`src/rtl/button_cmd_pkg.sv`:
```
// Shared types and constants for the button command queue.
//   cmd_t       : 3-bit game command code (5..7 never produced)
//   PRIO_ORDER  : arbitration order, highest priority first
//   rpt_state_t : auto-repeat FSM encoding
//   CNT_W       : width of the auto-repeat counters
package button_cmd_pkg;

   localparam int CNT_W    = 24;
   localparam int NUM_CMDS = 5;

   typedef enum logic [2:0] {
      CMD_ROTATE    = 3'd0,
      CMD_RIGHT     = 3'd1,
      CMD_LEFT      = 3'd2,
      CMD_SOFT_DROP = 3'd3,
      CMD_HARD_DROP = 3'd4
   } cmd_t;

   localparam cmd_t PRIO_ORDER [NUM_CMDS] = '{
      CMD_ROTATE, CMD_HARD_DROP, CMD_SOFT_DROP, CMD_LEFT, CMD_RIGHT
   };

   typedef enum logic [1:0] {
      RPT_IDLE   = 2'd0,
      RPT_DELAY  = 2'd1,
      RPT_REPEAT = 2'd2
   } rpt_state_t;

endpackage

```
`src/rtl/auto_repeat_unit.sv`:
```
// DAS/ARR auto-repeat for one held button.
//   clk, rst_n : clock, async active-low reset
//   flush      : synchronous return to IDLE, suppresses tick
//   level      : synchronized held level
//   tick       : one-cycle repeat event (combinational from state/level)
// First tick comes DAS_DELAY cycles after the level is first sampled high,
// then every ARR_PERIOD cycles while it stays high.
module auto_repeat_unit
   import button_cmd_pkg::*;
#(
   parameter logic [CNT_W-1:0] DAS_DELAY  = 24'd6_000_000,
   parameter logic [CNT_W-1:0] ARR_PERIOD = 24'd1_500_000
) (
   input  logic clk,
   input  logic rst_n,
   input  logic flush,
   input  logic level,
   output logic tick
);

   localparam logic [CNT_W-1:0] DAS_LAST = DAS_DELAY - 24'd1;
   localparam logic [CNT_W-1:0] ARR_LAST = ARR_PERIOD - 24'd1;

   rpt_state_t       state_q, state_d;
   logic [CNT_W-1:0] cnt_q, cnt_d;

   always_comb begin
      state_d = state_q;
      cnt_d   = cnt_q;
      tick    = 1'b0;
      if (flush || !level) begin
         state_d = RPT_IDLE;
         cnt_d   = '0;
      end else begin
         unique case (state_q)
            RPT_IDLE: begin
               state_d = RPT_DELAY;
               cnt_d   = '0;
            end
            RPT_DELAY: begin
               if (cnt_q == DAS_LAST) begin
                  tick    = 1'b1;
                  state_d = RPT_REPEAT;
                  cnt_d   = '0;
               end else begin
                  cnt_d = cnt_q + 24'd1;
               end
            end
            RPT_REPEAT: begin
               if (cnt_q == ARR_LAST) begin
                  tick  = 1'b1;
                  cnt_d = '0;
               end else begin
                  cnt_d = cnt_q + 24'd1;
               end
            end
            default: begin
               state_d = RPT_IDLE;
               cnt_d   = '0;
            end
         endcase
      end
   end

   always_ff @(posedge clk or negedge rst_n) begin
      if (!rst_n) begin
         state_q <= RPT_IDLE;
         cnt_q   <= '0;
      end else begin
         state_q <= state_d;
         cnt_q   <= cnt_d;
      end
   end

endmodule

```
`src/rtl/button_cmd_queue.sv`:
```
// Turns button press pulses and held levels (with auto-repeat on E/W/S)
// into a queued command stream for the game state machine.
//   I_PLS_BUTTON_*   : single-cycle press pulses
//   I_LVL_BUTTON_E/W/S : held levels feeding the auto-repeat units
//   I_FLUSH          : clears FIFO, pending flags, drop flag, repeat FSMs
//   O_CMD_VALID/O_CMD/I_CMD_READY : valid/ready output of the FIFO head
//   O_DROP           : one-cycle pulse when an event merged into a set flag
// Events set per-command pending flags; a fixed-priority arbiter moves one
// flag per cycle into the FIFO.
module button_cmd_queue
   import button_cmd_pkg::*;
#(
   parameter logic [CNT_W-1:0] DAS_DELAY  = 24'd6_000_000,
   parameter logic [CNT_W-1:0] ARR_PERIOD = 24'd1_500_000,
   parameter int               FIFO_DEPTH = 4
) (
   input  logic       clk,
   input  logic       rst_n,
   input  logic       I_PLS_BUTTON_C,
   input  logic       I_PLS_BUTTON_E,
   input  logic       I_PLS_BUTTON_W,
   input  logic       I_PLS_BUTTON_S,
   input  logic       I_PLS_BUTTON_N,
   input  logic       I_LVL_BUTTON_E,
   input  logic       I_LVL_BUTTON_W,
   input  logic       I_LVL_BUTTON_S,
   input  logic       I_FLUSH,
   output logic       O_CMD_VALID,
   output logic [2:0] O_CMD,
   input  logic       I_CMD_READY,
   output logic       O_DROP
);

   localparam int PTR_W = $clog2(FIFO_DEPTH);
   localparam int FCW   = PTR_W + 1;

   // Repeat units ordered E, W, S
   logic [2:0] rpt_lvl, rpt_tick;
   assign rpt_lvl = {I_LVL_BUTTON_S, I_LVL_BUTTON_W, I_LVL_BUTTON_E};

   for (genvar g = 0; g < 3; g++) begin : g_rpt
      auto_repeat_unit #(
         .DAS_DELAY (DAS_DELAY),
         .ARR_PERIOD(ARR_PERIOD)
      ) u_rpt (
         .clk  (clk),
         .rst_n(rst_n),
         .flush(I_FLUSH),
         .level(rpt_lvl[g]),
         .tick (rpt_tick[g])
      );
   end

   logic [NUM_CMDS-1:0] evt, clr, pend_q, pend_d;
   cmd_t                mem_q [FIFO_DEPTH];
   cmd_t                mem_d [FIFO_DEPTH];
   logic [PTR_W-1:0]    wr_ptr_q, wr_ptr_d, rd_ptr_q, rd_ptr_d;
   logic [FCW-1:0]      cnt_q, cnt_d;
   cmd_t                last_q, last_d, head, push_cmd;
   logic                drop_q, drop_d, full, push, pop;

   // Pulse and tick on one command OR together: a single event, never a drop
   always_comb begin
      evt                = '0;
      evt[CMD_ROTATE]    = I_PLS_BUTTON_C;
      evt[CMD_RIGHT]     = I_PLS_BUTTON_E | rpt_tick[0];
      evt[CMD_LEFT]      = I_PLS_BUTTON_W | rpt_tick[1];
      evt[CMD_SOFT_DROP] = I_PLS_BUTTON_S | rpt_tick[2];
      evt[CMD_HARD_DROP] = I_PLS_BUTTON_N;
   end

   assign full        = (cnt_q == FCW'(FIFO_DEPTH));
   assign O_CMD_VALID = (cnt_q != '0);
   // Empty FIFO shows the last head value rather than stale storage
   assign head        = O_CMD_VALID ? mem_q[rd_ptr_q] : last_q;
   assign O_CMD       = head;
   assign pop         = O_CMD_VALID & I_CMD_READY;
   assign O_DROP      = drop_q;

   // Fixed-priority pick: scan lowest to highest so the highest set wins.
   // Full blocks the push even when a pop frees a slot this cycle.
   always_comb begin
      push_cmd = CMD_ROTATE;
      clr      = '0;
      for (int i = NUM_CMDS - 1; i >= 0; i--) begin
         if (pend_q[PRIO_ORDER[i]]) push_cmd = PRIO_ORDER[i];
      end
      push = (|pend_q) & ~full;
      if (push) clr[push_cmd] = 1'b1;
   end

   always_comb begin
      // An event on the flag being cleared re-arms it without a drop
      pend_d   = (pend_q & ~clr) | evt;
      drop_d   = |(evt & pend_q & ~clr);
      mem_d    = mem_q;
      wr_ptr_d = wr_ptr_q;
      rd_ptr_d = rd_ptr_q;
      last_d   = head;
      if (push) begin
         mem_d[wr_ptr_q] = push_cmd;
         wr_ptr_d        = wr_ptr_q + PTR_W'(1);
      end
      if (pop) rd_ptr_d = rd_ptr_q + PTR_W'(1);
      cnt_d = cnt_q + FCW'(push) - FCW'(pop);
      if (I_FLUSH) begin
         pend_d   = '0;
         drop_d   = 1'b0;
         wr_ptr_d = '0;
         rd_ptr_d = '0;
         cnt_d    = '0;
      end
   end

   always_ff @(posedge clk or negedge rst_n) begin
      if (!rst_n) begin
         pend_q   <= '0;
         mem_q    <= '{default: CMD_ROTATE};
         wr_ptr_q <= '0;
         rd_ptr_q <= '0;
         cnt_q    <= '0;
         last_q   <= CMD_ROTATE;
         drop_q   <= 1'b0;
      end else begin
         pend_q   <= pend_d;
         mem_q    <= mem_d;
         wr_ptr_q <= wr_ptr_d;
         rd_ptr_q <= rd_ptr_d;
         cnt_q    <= cnt_d;
         last_q   <= last_d;
         drop_q   <= drop_d;
      end
   end

endmodule

```
`config.mk`:
```
export PLATFORM = asap7
export DESIGN_NAME = button_cmd_queue
export DESIGN_NICKNAME = d
export VERILOG_FILES = /design/src/rtl/button_cmd_pkg.sv /design/src/rtl/auto_repeat_unit.sv /design/src/rtl/button_cmd_queue.sv
export SDC_FILE = /design/constraint.sdc
export NUM_CORES = 1
export LEC_CHECK = 0
export ABC_AREA = 1
export BUFFER_PORTS_ARGS = -buffer_cell BUFx2_ASAP7_75t_R
export CAP_MARGIN = 5
export CORE_MARGIN = 1.5
export CORE_UTILIZATION = 39
export CORNER = WC
export DETAILED_ROUTE_END_ITERATION = 7
export GPL_ROUTABILITY_DRIVEN = 0
export PLACE_DENSITY_LB_ADDON = 0.2
export SLEW_MARGIN = 40
export SYNTH_ARGS = -nofsm -noshare
export SYNTH_HDL_FRONTEND = slang
export SYNTH_HIERARCHICAL = 1
export SYNTH_MINIMUM_KEEP_SIZE = 0
export SYNTH_SLANG_ARGS = --single-unit
```
`constraint.sdc`:
```
# times in ps, capacitances in fF
create_clock -name clk -period 505 [get_ports clk]
set_clock_uncertainty 15 [all_clocks]
set_input_delay 50.5 -clock clk [delete_from_list [all_inputs] [get_ports clk]]
set_output_delay 50.5 -clock clk [all_outputs]
set_load 1 [all_outputs]
```
==> results.cfg, run 1 <==
[critical_path]
worstSetupStartpointType = register
path_class = register to output pin
reg2reg_from = g_rpt[1].u_rpt/cnt_q[15]$_DFF_PN0_
critPathCaptureType = output pin
crit_top_cell = OAI21x1
critPathBufInv = 2
cp.required_ps = 440
reg2regPathDepth = 12
cp.arrival_ps = 418
crit_fanout = 8
slowest_stage = DFFASRHQNx1
r2r_setup_slack_ps = 22
cp_num_cells = 6
path_cells = INVx1 -> OA21x2 -> OAI21x1 -> AO21x1 -> OAI21x1 -> BUFx2
critical-path-max-stage-delay_ps = 104
cpLargestDelayFamily = compound AO/OA/AOI/OAI gates
reg2reg_to = O_DROP$_DFF_PN0_

[cells_and_area]
regArea_sq_um = 40.2
final_area_sq_um = 119
area_delta_synth_final_pct = 15.2
final_util_pct = 46.0
fin_nets = 921
drive_above_1_share_pct = 35.2
multi_input_area_sq_um = 56.7
antennaDiodeCount = 0
nFillCells = 1364

[yosys]
yosys.area.top_type = DFFASRHQNx1
ys.flop_type = DFFASRHQNx1
yosysSeqAreaShare_pct = 39.0
synthMostInstantiatedCell = DFFASRHQNx1
netlist_instances = 706
ys_warn_count = 35
ys_ff_latch = 106
async_flop_share_pct = 100
yosysUniqueCellTypes = 31
synth_common_cells = 106 x DFFASRHQNx1, 82 x NOR2x1, 78 x INVx1
syn_avg_cell_area_sq_um = 0.146
synth_area_leaders = DFFASRHQNx1 39%, NOR2x2 11%, NOR2x1 7.0%
yosysTopAreaCellShare_pct = 39.0
syn-cell-area_sq_um = 103

[power_and_ir_drop]
power_mw = 0.389
p_leak_nw = 1200
p_switching_mw = 0.146
combPwrFrac_pct = 32.2
switching_share_pct = 37.6
clkPwrFrac_pct = 27.3
ir_drop_mv = 3.67
powerDensity_nw_per_um2 = 3280
power.internal_mw = 0.242
sequentialPowerShare_pct = 40.6

[timing]
max_slew_margin_pct = 57.6
hold_viol_final = 0
period_share_pct = 95.8
rsz0062_at_grt = true
setup_tns_ps = 0
setup_viol = 0
slew_viol_final = 0
hold_ws_ps = 6.95
max_slew.worst_pin.slew_ps = 136
fmax_ghz = 2.07
period_needed_ps = 484

[grt]
overflow = 0
grt_pass1_wl_mm = 2.80
grt_pass1_vias = 5823
track_usage_pct = 5.74
grt_max_degree = 31

[drt]
wirelength_mm = 1.65
vias = 6151
avgViaCountPerCell = 5.97
firstDrtPassIters = 3
wl_per_cell_microns = 1.60
drt_iter0_markers = 113
drt.antenna.violating_nets = 0
drc = 0

[die]
die_h_microns = 19.3
ios = 17
core.rowCount = 59
dieArea_sq_um = 371
core-area_sq_um = 258
start_util_pct = 40.0
dieWidth_microns = 19.3

[run]
maxCapViolCount = 0

[clocking]
clk_pin_slew_ps = 46
cts_tree = built
numClockSinks = 106
clock_latency_ps = 99
cts_buffers = 9
root_buffer = BUFx4
clockBufferDepth = 2
cts-htree-levels = 3

[min_path]
hold_path_end = g_rpt[2].u_rpt/state_q[0]$_DFFE_PN0P_
hp-class = input port to register
hold_start = I_LVL_BUTTON_S
holdPathStages = 4

[placement]
place_area_sq_um = 115
hpwl_mm = 1.28
numPortBuffers = 16

[status]
status = finished clean
==> power by group through the flow <==
stage / clock network [mW] / logic [mW] / registers (mW)
2_1_floorplan: 0 / 0.0979 / 0.164
3_3_place_gp: 0 / 0.118 / 0.164
3_5_place_dp: 0 / 0.120 / 0.164
4_1_cts: 0.109 / 0.126 / 0.158
5_1_grt: 0.115 / 0.134 / 0.159
6_report: 0.106 / 0.125 / 0.158
==> worst min-delay path, cell delays in order <==
cell,delay (ps)
BUFx2,23
INVx1,16
NOR2x1,27
AND3x1,32
==> cell type report <==
type | count | share of cell area [%]
Clock inverter | 3 | 0.233
Multi-Input combinational cell | 497 | 47.7
Clock buffer | 13 | 1.19
Tie cell | 106 | 3.90
Inverter | 88 | 3.40
Sequential cell | 106 | 33.8
Timing Repair Buffer | 100 | 6.85
Tap cell | 118 | 2.90
==> kinds of logic after synthesis <==
logic type               count (synthesis)  share of synthesized area (%)
AO/OA/AOI/OAI                           86                           9.08
flip-flops                             106                           39.0
adder cells (fa/ha/maj)                  1                          0.198
XOR/XNOR                                53                           8.24
buffers and inverters                   99                           5.94
AND/OR/NAND/NOR                        357                           37.4
other                                    4                          0.170
==> cell usage in the layout, fill, tap and decap left out, types with 30 or more instances in the layout <==
cell type,count
TIEHIx1,106
NAND2x1,75
XOR2x2,37
AND2x2,30
BUFx2,94
NOR2x1,82
INVx1,76
DFFASRHQNx1,106
OAI21x1,42
NOR2x2,75
==> routing by layer <==
| metal | wire length, microns | up-vias | track usage (%) |
|---|---|---|---|
| M7 | 0 | - | 0 |
| M6 | 0 | 0 | 0 |
| M5 | 23 | 0 | 1.12 |
| M4 | 65 | 14 | 1.29 |
| M3 | 826 | 146 | 11.4 |
| M2 | 731 | 3494 | 14.1 |
| M1 | - | 2497 | - |
==> registers in the layout (all words and copies together), names as in the netlist <==
register             cells
g_rpt.u_rpt/cnt_q       72
mem_q                   12
g_rpt.u_rpt/state_q      6
pend_q                   5
cnt_q                    3
last_q                   3
rd_ptr_q                 2
wr_ptr_q                 2
O_DROP                   1
==> timing repair <==
item / CTS / global route
setup endpoints to repair: 1 / 4
hold buffers: 16 / 1
resized for setup: 0 / 4
hold endpoints to repair: 58 / 1
setup buffers: 3 / 12
pin swaps: 0 / 5
==> how the worst max path moves through the flow <==
stage | start | to | slack, ps
global route | rd_ptr_q[0]$_DFFE_PN0P_ | O_CMD[0] | -4
floorplan | cnt_q[0]$_DFF_PN0_ | cnt_q[2]$_DFF_PN0_ | 4
global placement | g_rpt[1].u_rpt/cnt_q[1]$_DFF_PN0_ | O_DROP$_DFF_PN0_ | 25
detailed placement | g_rpt[1].u_rpt/cnt_q[1]$_DFF_PN0_ | O_DROP$_DFF_PN0_ | 20
CTS | cnt_q[2]$_DFF_PN0_ | O_CMD[1] | 3
finish | rd_ptr_q[0]$_DFFE_PN0P_ | O_CMD[0] | 21
==> metrics by stage <==
step,instances,worst slack [ps]
after floorplan,808,3.97
after global placement,981,24.7
after detailed placement,983,19.8
after CTS,1018,3.20
after global routing,1031,-3.74
final,1031,21.2
No activity file was read; power rests on OpenSTA's default activity.
==> inputs of run 2 (changes only) <==
Settings changed: CTS_BUF_LIST set to BUFx4_ASAP7_75t_R BUFx8_ASAP7_75t_R BUFx16f_ASAP7_75t_R.
==> results.cfg, run 2 (synthesis results as in run 1) <==
[status]
status = finished clean

[timing]
worst_slack_ps = 20.5
slew_viol_final = 0
setup_viol = 0
period_share_pct = 95.9
hold_viol_final = 0
setup_tns_ps = 0
period_needed_ps = 485
max_slew.worst_pin.slew_ps = 136
rsz0062_at_grt = true
fmax_ghz = 2.06
max_slew_margin_pct = 57.6

[cells_and_area]
fin_cells = 1031
nFillCells = 1366
largest_register_ffs = 72
drive_above_1_share_pct = 35.2
fin_nets = 921
antennaDiodeCount = 0
final_area_sq_um = 119
area_delta_synth_final_pct = 15.2
regMostFlops = g_rpt.u_rpt/cnt_q
top_regs = g_rpt.u_rpt/cnt_q x72, mem_q x12, g_rpt.u_rpt/state_q x6
layout_common_cells = 106 x DFFASRHQNx1, 106 x TIEHIx1, 92 x BUFx2, 82 x NOR2x1, 76 x INVx1

[placement]
pre_cts_slack_ps = 19.8
hpwl_mm = 1.28
place_area_sq_um = 115
dp_cells = 983
numPortBuffers = 16

[drt]
firstDrtPassIters = 3
drt_iter0_markers = 142
m3_length_microns = 820
wl_per_cell_microns = 1.59
drc = 0
vias = 6151
wirelength_mm = 1.64
wl_m2_microns = 736
avgViaCountPerCell = 5.97
dr_wl_m4_microns = 62
drt.antenna.violating_nets = 0

[power_and_ir_drop]
ir_drop_mv = 3.67
powerDensity_nw_per_um2 = 3300
p_leak_nw = 1200
power_mw = 0.392

[critical_path]
worstSetupStartpointType = register
cp.arrival_ps = 419
path_class = register to output pin
critPathCaptureType = output pin
crit_fanout = 8
slowest_stage = DFFASRHQNx1
cp.required_ps = 440
critPathBufInv = 2
cpLargestDelayFamily = compound AO/OA/AOI/OAI gates
path_cells = INVx1 -> OA21x2 -> OAI21x1 -> AO21x1 -> OAI21x1 -> BUFx2
crit_top_cell = OAI21x1
critical-path-max-stage-delay_ps = 105

[grt]
grt_pass1_wl_mm = 2.80
grt_max_degree = 31
track_usage_pct = 5.75
grt_pass1_vias = 5818
overflow = 0

[die]
start_util_pct = 40.0
core.rowCount = 59
ios = 17
core-area_sq_um = 258
dieArea_sq_um = 371
die_h_microns = 19.3
dieWidth_microns = 19.3

[clocking]
clock_latency_ps = 99
cts_buffers = 9
cts_tree = built
clockBufferDepth = 2
clk_pin_slew_ps = 46
root_buffer = BUFx4
cts-htree-levels = 3
numClockSinks = 106

[run]
maxCapViolCount = 0

[min_path]
hp-class = input port to register
[run 2: metrics by stage]
stage | hold slack, ps | util [%]
6_report | 6.05 | 46.1
3_3_place_gp | 63.8 | 44.2
4_1_cts | 0.403 | 45.7
2_1_floorplan | 7.25 | -
5_1_grt | 1.22 | 46.1
3_5_place_dp | 31.4 | 44.4
[run 2: repair_timing]
item	CTS	global route
endpoints found under the setup margin	1	4
gates resized for setup	0	4
hold buffers	16	1
cloned	0	0
endpoints found under the hold margin	58	1
pin swaps	0	5
setup buffers	3	12
[run 2: worst reg2reg max path, stage by stage (launching register included)]
cell and delay [ps]:
DFFASRHQNx1 117, INVx1 40, AND3x1 47, AND3x4 42, NAND2x1 15, OA21x2 27, NOR2x1 16, OR2x2 30
AND2x2 31, OAI21x1 17, NAND2x1 22, NOR2x1 19, AOI21x1 18
[run 2: cell type report]
class	instances	area, sq um	area share, %
multi-input cells	497	56.7	47.7
tie cells	106	4.64	3.90
clock inverters	3	0.277	0.233
inverters	88	4.04	3.40
flip-flops and latches	106	40.2	33.8
repair buffers	100	8.14	6.85
well taps	118	3.44	2.90
clock buffers	13	1.47	1.24
[run 2: layer usage]
metal	global-route usage (%)	up-vias	share of wire [%]
M5	1.15	0	1.5
M4	1.29	16	3.8
M1	-	2497	-
M2	14.1	3495	45
M7	0	-	0
M6	0	0	0
M3	11.5	143	50
[run 2: path summary, 6_finish.rpt]
kind	start	end	slack (ps)	cells past startpoint
worst max-delay path	rd_ptr_q[0]$_DFFE_PN0P_	O_CMD[0]	20	6
worst min-delay path	I_LVL_BUTTON_S	g_rpt[2].u_rpt/state_q[0]$_DFFE_PN0P_	6	4
worst max register to register	g_rpt[1].u_rpt/cnt_q[15]$_DFF_PN0_	O_DROP$_DFF_PN0_	22	12
worst min register to register	last_q[2]$_DFF_PN0_	last_q[2]$_DFF_PN0_	62	1
max in group asynchronous	rst_n	g_rpt[1].u_rpt/cnt_q[4]$_DFF_PN0_	243	8
min in group asynchronous	rst_n	g_rpt[0].u_rpt/cnt_q[7]$_DFF_PN0_	24	5
[run 2: where the power goes]
group / internal [mW] / leakage (nW) / switching, mW
registers: 0.147 / 200 / 0.0109
clock network: 0.0438 / 29.3 / 0.0648
logic: 0.0534 / 975 / 0.0708
total: 0.244 / 1200 / 0.147
==> inputs of run 3 (changes only) <==
Settings changed: PLACE_DENSITY set to 0.7, PLACE_DENSITY_LB_ADDON 0.2 to not set, SYNTH_HIERARCHICAL 1 to not set, SYNTH_MINIMUM_KEEP_SIZE 0 to not set.
==> results.cfg, run 3 <==
[cells_and_area]
final_common_cell = NOR2x1
largest_register_ffs = 72
antennaDiodeCount = 0
top_regs = g_rpt.u_rpt.cnt_q x72, mem_q x12, g_rpt.u_rpt.state_q x6
area_delta_synth_final_pct = 16.5
nFillCells = 1234
layout_common_cells = 112 x NOR2x1, 106 x DFFASRHQNx1, 106 x TIEHIx1, 84 x INVx1, 79 x NAND2x1
final_area_sq_um = 113
regMostFlops = g_rpt.u_rpt.cnt_q
drive_above_1_share_pct = 24.3
fin_nets = 881

[drt]
firstDrtPassIters = 2
avgViaCountPerCell = 6.05
drc = 0
drt.antenna.violating_nets = 0
drt_iter0_markers = 71
wirelength_mm = 1.54
vias = 5972
wl_per_cell_microns = 1.56

[clocking]
root_buffer = BUFx4
clk_pin_slew_ps = 58
numClockSinks = 106
cts_buffers = 9
cts_tree = built
clockBufferDepth = 2
cts-htree-levels = 3
clock_latency_ps = 105

[critical_path]
slowest_stage = DFFASRHQNx1
critical-path-max-stage-delay_ps = 108
path_class = register to register
worstSetupStartpointType = register
cpLargestDelayFamily = simple AND/OR/NAND/NOR gates
crit_fanout = 4
critPathBufInv = 2
critPathCaptureType = register
path_cells = BUFx3 -> INVx1 -> AND3x1 -> AOI21x1 -> XOR2x2 -> OR2x2 -> FAx1 -> NAND2x1 -> AND2x2 -> OA21x2
cp.arrival_ps = 565
cp.required_ps = 577

[min_path]
hp-class = input port to register

[placement]
hpwl_mm = 1.20
place_area_sq_um = 107
numPortBuffers = 16

[power_and_ir_drop]
p_leak_nw = 1050
combPwrFrac_pct = 30.3
switching_share_pct = 39.7
powerDensity_nw_per_um2 = 3510
power.internal_mw = 0.238
sequentialPowerShare_pct = 40.0
power_mw = 0.396
p_switching_mw = 0.157
clkPwrFrac_pct = 29.7
ir_drop_mv = 3.38

[yosys]
ys_ff_latch = 106
syn-cell-area_sq_um = 96.8
netlist_instances = 686
syn_avg_cell_area_sq_um = 0.141
synthMostInstantiatedCell = NOR2x1
ys.flop_type = DFFASRHQNx1
yosysTopAreaCellShare_pct = 41.5
synth_common_cells = 112 x NOR2x1, 106 x DFFASRHQNx1, 85 x INVx1
ys_warn_count = 1
yosysSeqAreaShare_pct = 41.5
yosysUniqueCellTypes = 35
synth_area_leaders = DFFASRHQNx1 42%, NOR2x1 10%, NAND2x1 7.1%
yosys.area.top_type = DFFASRHQNx1
async_flop_share_pct = 100

[die]
start_util_pct = 40.0
die_h_microns = 18.8
ios = 17
core-area_sq_um = 242
core.rowCount = 57
dieArea_sq_um = 352
dieWidth_microns = 18.8

[run]
maxCapViolCount = 0

[grt]
grt_pass1_vias = 5658
grt_max_degree = 27
overflow = 0
grt_pass1_wl_mm = 2.59
track_usage_pct = 5.57

[status]
status = finished clean

[timing]
rsz0062_at_grt = true
max_slew_margin_pct = 69.2
max_slew.worst_pin.slew_ps = 98.5
fmax_ghz = 2.03
period_share_pct = 97.6
slew_viol_final = 0
period_needed_ps = 493
setup_viol = 0
hold_viol_final = 0
## run 3: changes by cell type after synthesis, sizes merged, moves of 15 or more
cell   change
NOR2      -31
OAI21     -26
AO21      +15
NOR3      +24
## run 3: what timing repair did
| item | 4_1_cts | 5_1_grt |
|---|---|---|
| hold buffers | 21 | 1 |
| hold endpoints to repair | 118 | 3 |
| gates resized for setup | 0 | 2 |
| pin swaps | 0 | 2 |
| setup buffers | 3 | 7 |
| setup endpoints to repair | 3 | 24 |
## run 3: area by class of cell
type / count / area (sq um) / area share, %
flip-flops and latches: 106 / 40.2 / 35.6
clock buffers: 9 / 0.919 / 0.814
tie cells: 106 / 4.64 / 4.11
clock inverters: 7 / 2.00 / 1.77
well taps: 114 / 3.32 / 2.95
inverters: 91 / 4.11 / 3.65
repair buffers: 79 / 6.55 / 5.80
multi-input cells: 475 / 51.1 / 45.3
## run 3: per-layer routing
layer  global-route usage, %  routed length (microns)  vias up  part of all wire, %
M6                         0                        0        0                    0
M4                      1.52                       89       19                  5.8
M1                         -                        -     2423                    -
M5                      1.05                       27        2                  1.8
M2                      13.1                      648     3344                   42
M7                         0                        0        -                    0
M3                      11.4                      776      184                   50
## run 3: logic make-up after synthesis
family / synth area share, %
AOI/OAI and AO/OA: 9.16
xor gates and xnor gates: 5.47
adders and majority gates: 0.211
buffers and inverters: 5.68
DFF: 41.5
other: 0.0452
and+or+nand+nor: 37.9
## run 3: power groups by stage
stage	clock network (mW)	logic [mW]	registers, mW
after floorplan	0	0.0916	0.162
after global placement	0	0.108	0.165
after detailed placement	0	0.111	0.165
after CTS	0.121	0.117	0.159
after global routing	0.126	0.127	0.160
final	0.118	0.120	0.158
## run 3: per-stage QoR
stage               utilization (%)  cells  setup slack [ps]  setup TNS [ps]  hold slack [ps]
floorplan                         -    791              2.65               0             7.25
global route                   46.6    987             -4.42           -5.46          0.00420
finish                         46.6    987              12.0               0             8.78
detailed placement             44.4    939              9.39               0             29.9
CTS                            46.3    979            0.0134               0             1.10
global placement               44.1    936              16.3               0             64.0
## run 3: path summary, 6_finish.rpt
kind                                          start  cells past startpoint  slack [ps]                                 end
worst max-delay path             cnt_q[2]$_DFF_PN0_                     10          12                  cnt_q[2]$_DFF_PN0_
worst min-delay path                    I_CMD_READY                      6           9             rd_ptr_q[0]$_DFFE_PN0P_
worst max register to register   cnt_q[2]$_DFF_PN0_                     10          12                  cnt_q[2]$_DFF_PN0_
worst min register to register  last_q[1]$_DFF_PN0_                      1          62                 last_q[1]$_DFF_PN0_
max in group asynchronous                     rst_n                      8         305  g_rpt[2].u_rpt.cnt_q[17]$_DFF_PN0_
min in group asynchronous                     rst_n                      6          26             rd_ptr_q[1]$_DFFE_PN0P_
## run 3: worst register-to-register path, stage by stage (launching register included)
cell         delay (ps)
DFFASRHQNx1         108
BUFx3                39
INVx1                13
AND3x1               45
AOI21x1              32
XOR2x2               60
OR2x2                35
FAx1                 36
NAND2x1              30
AND2x2               33
OA21x2               30
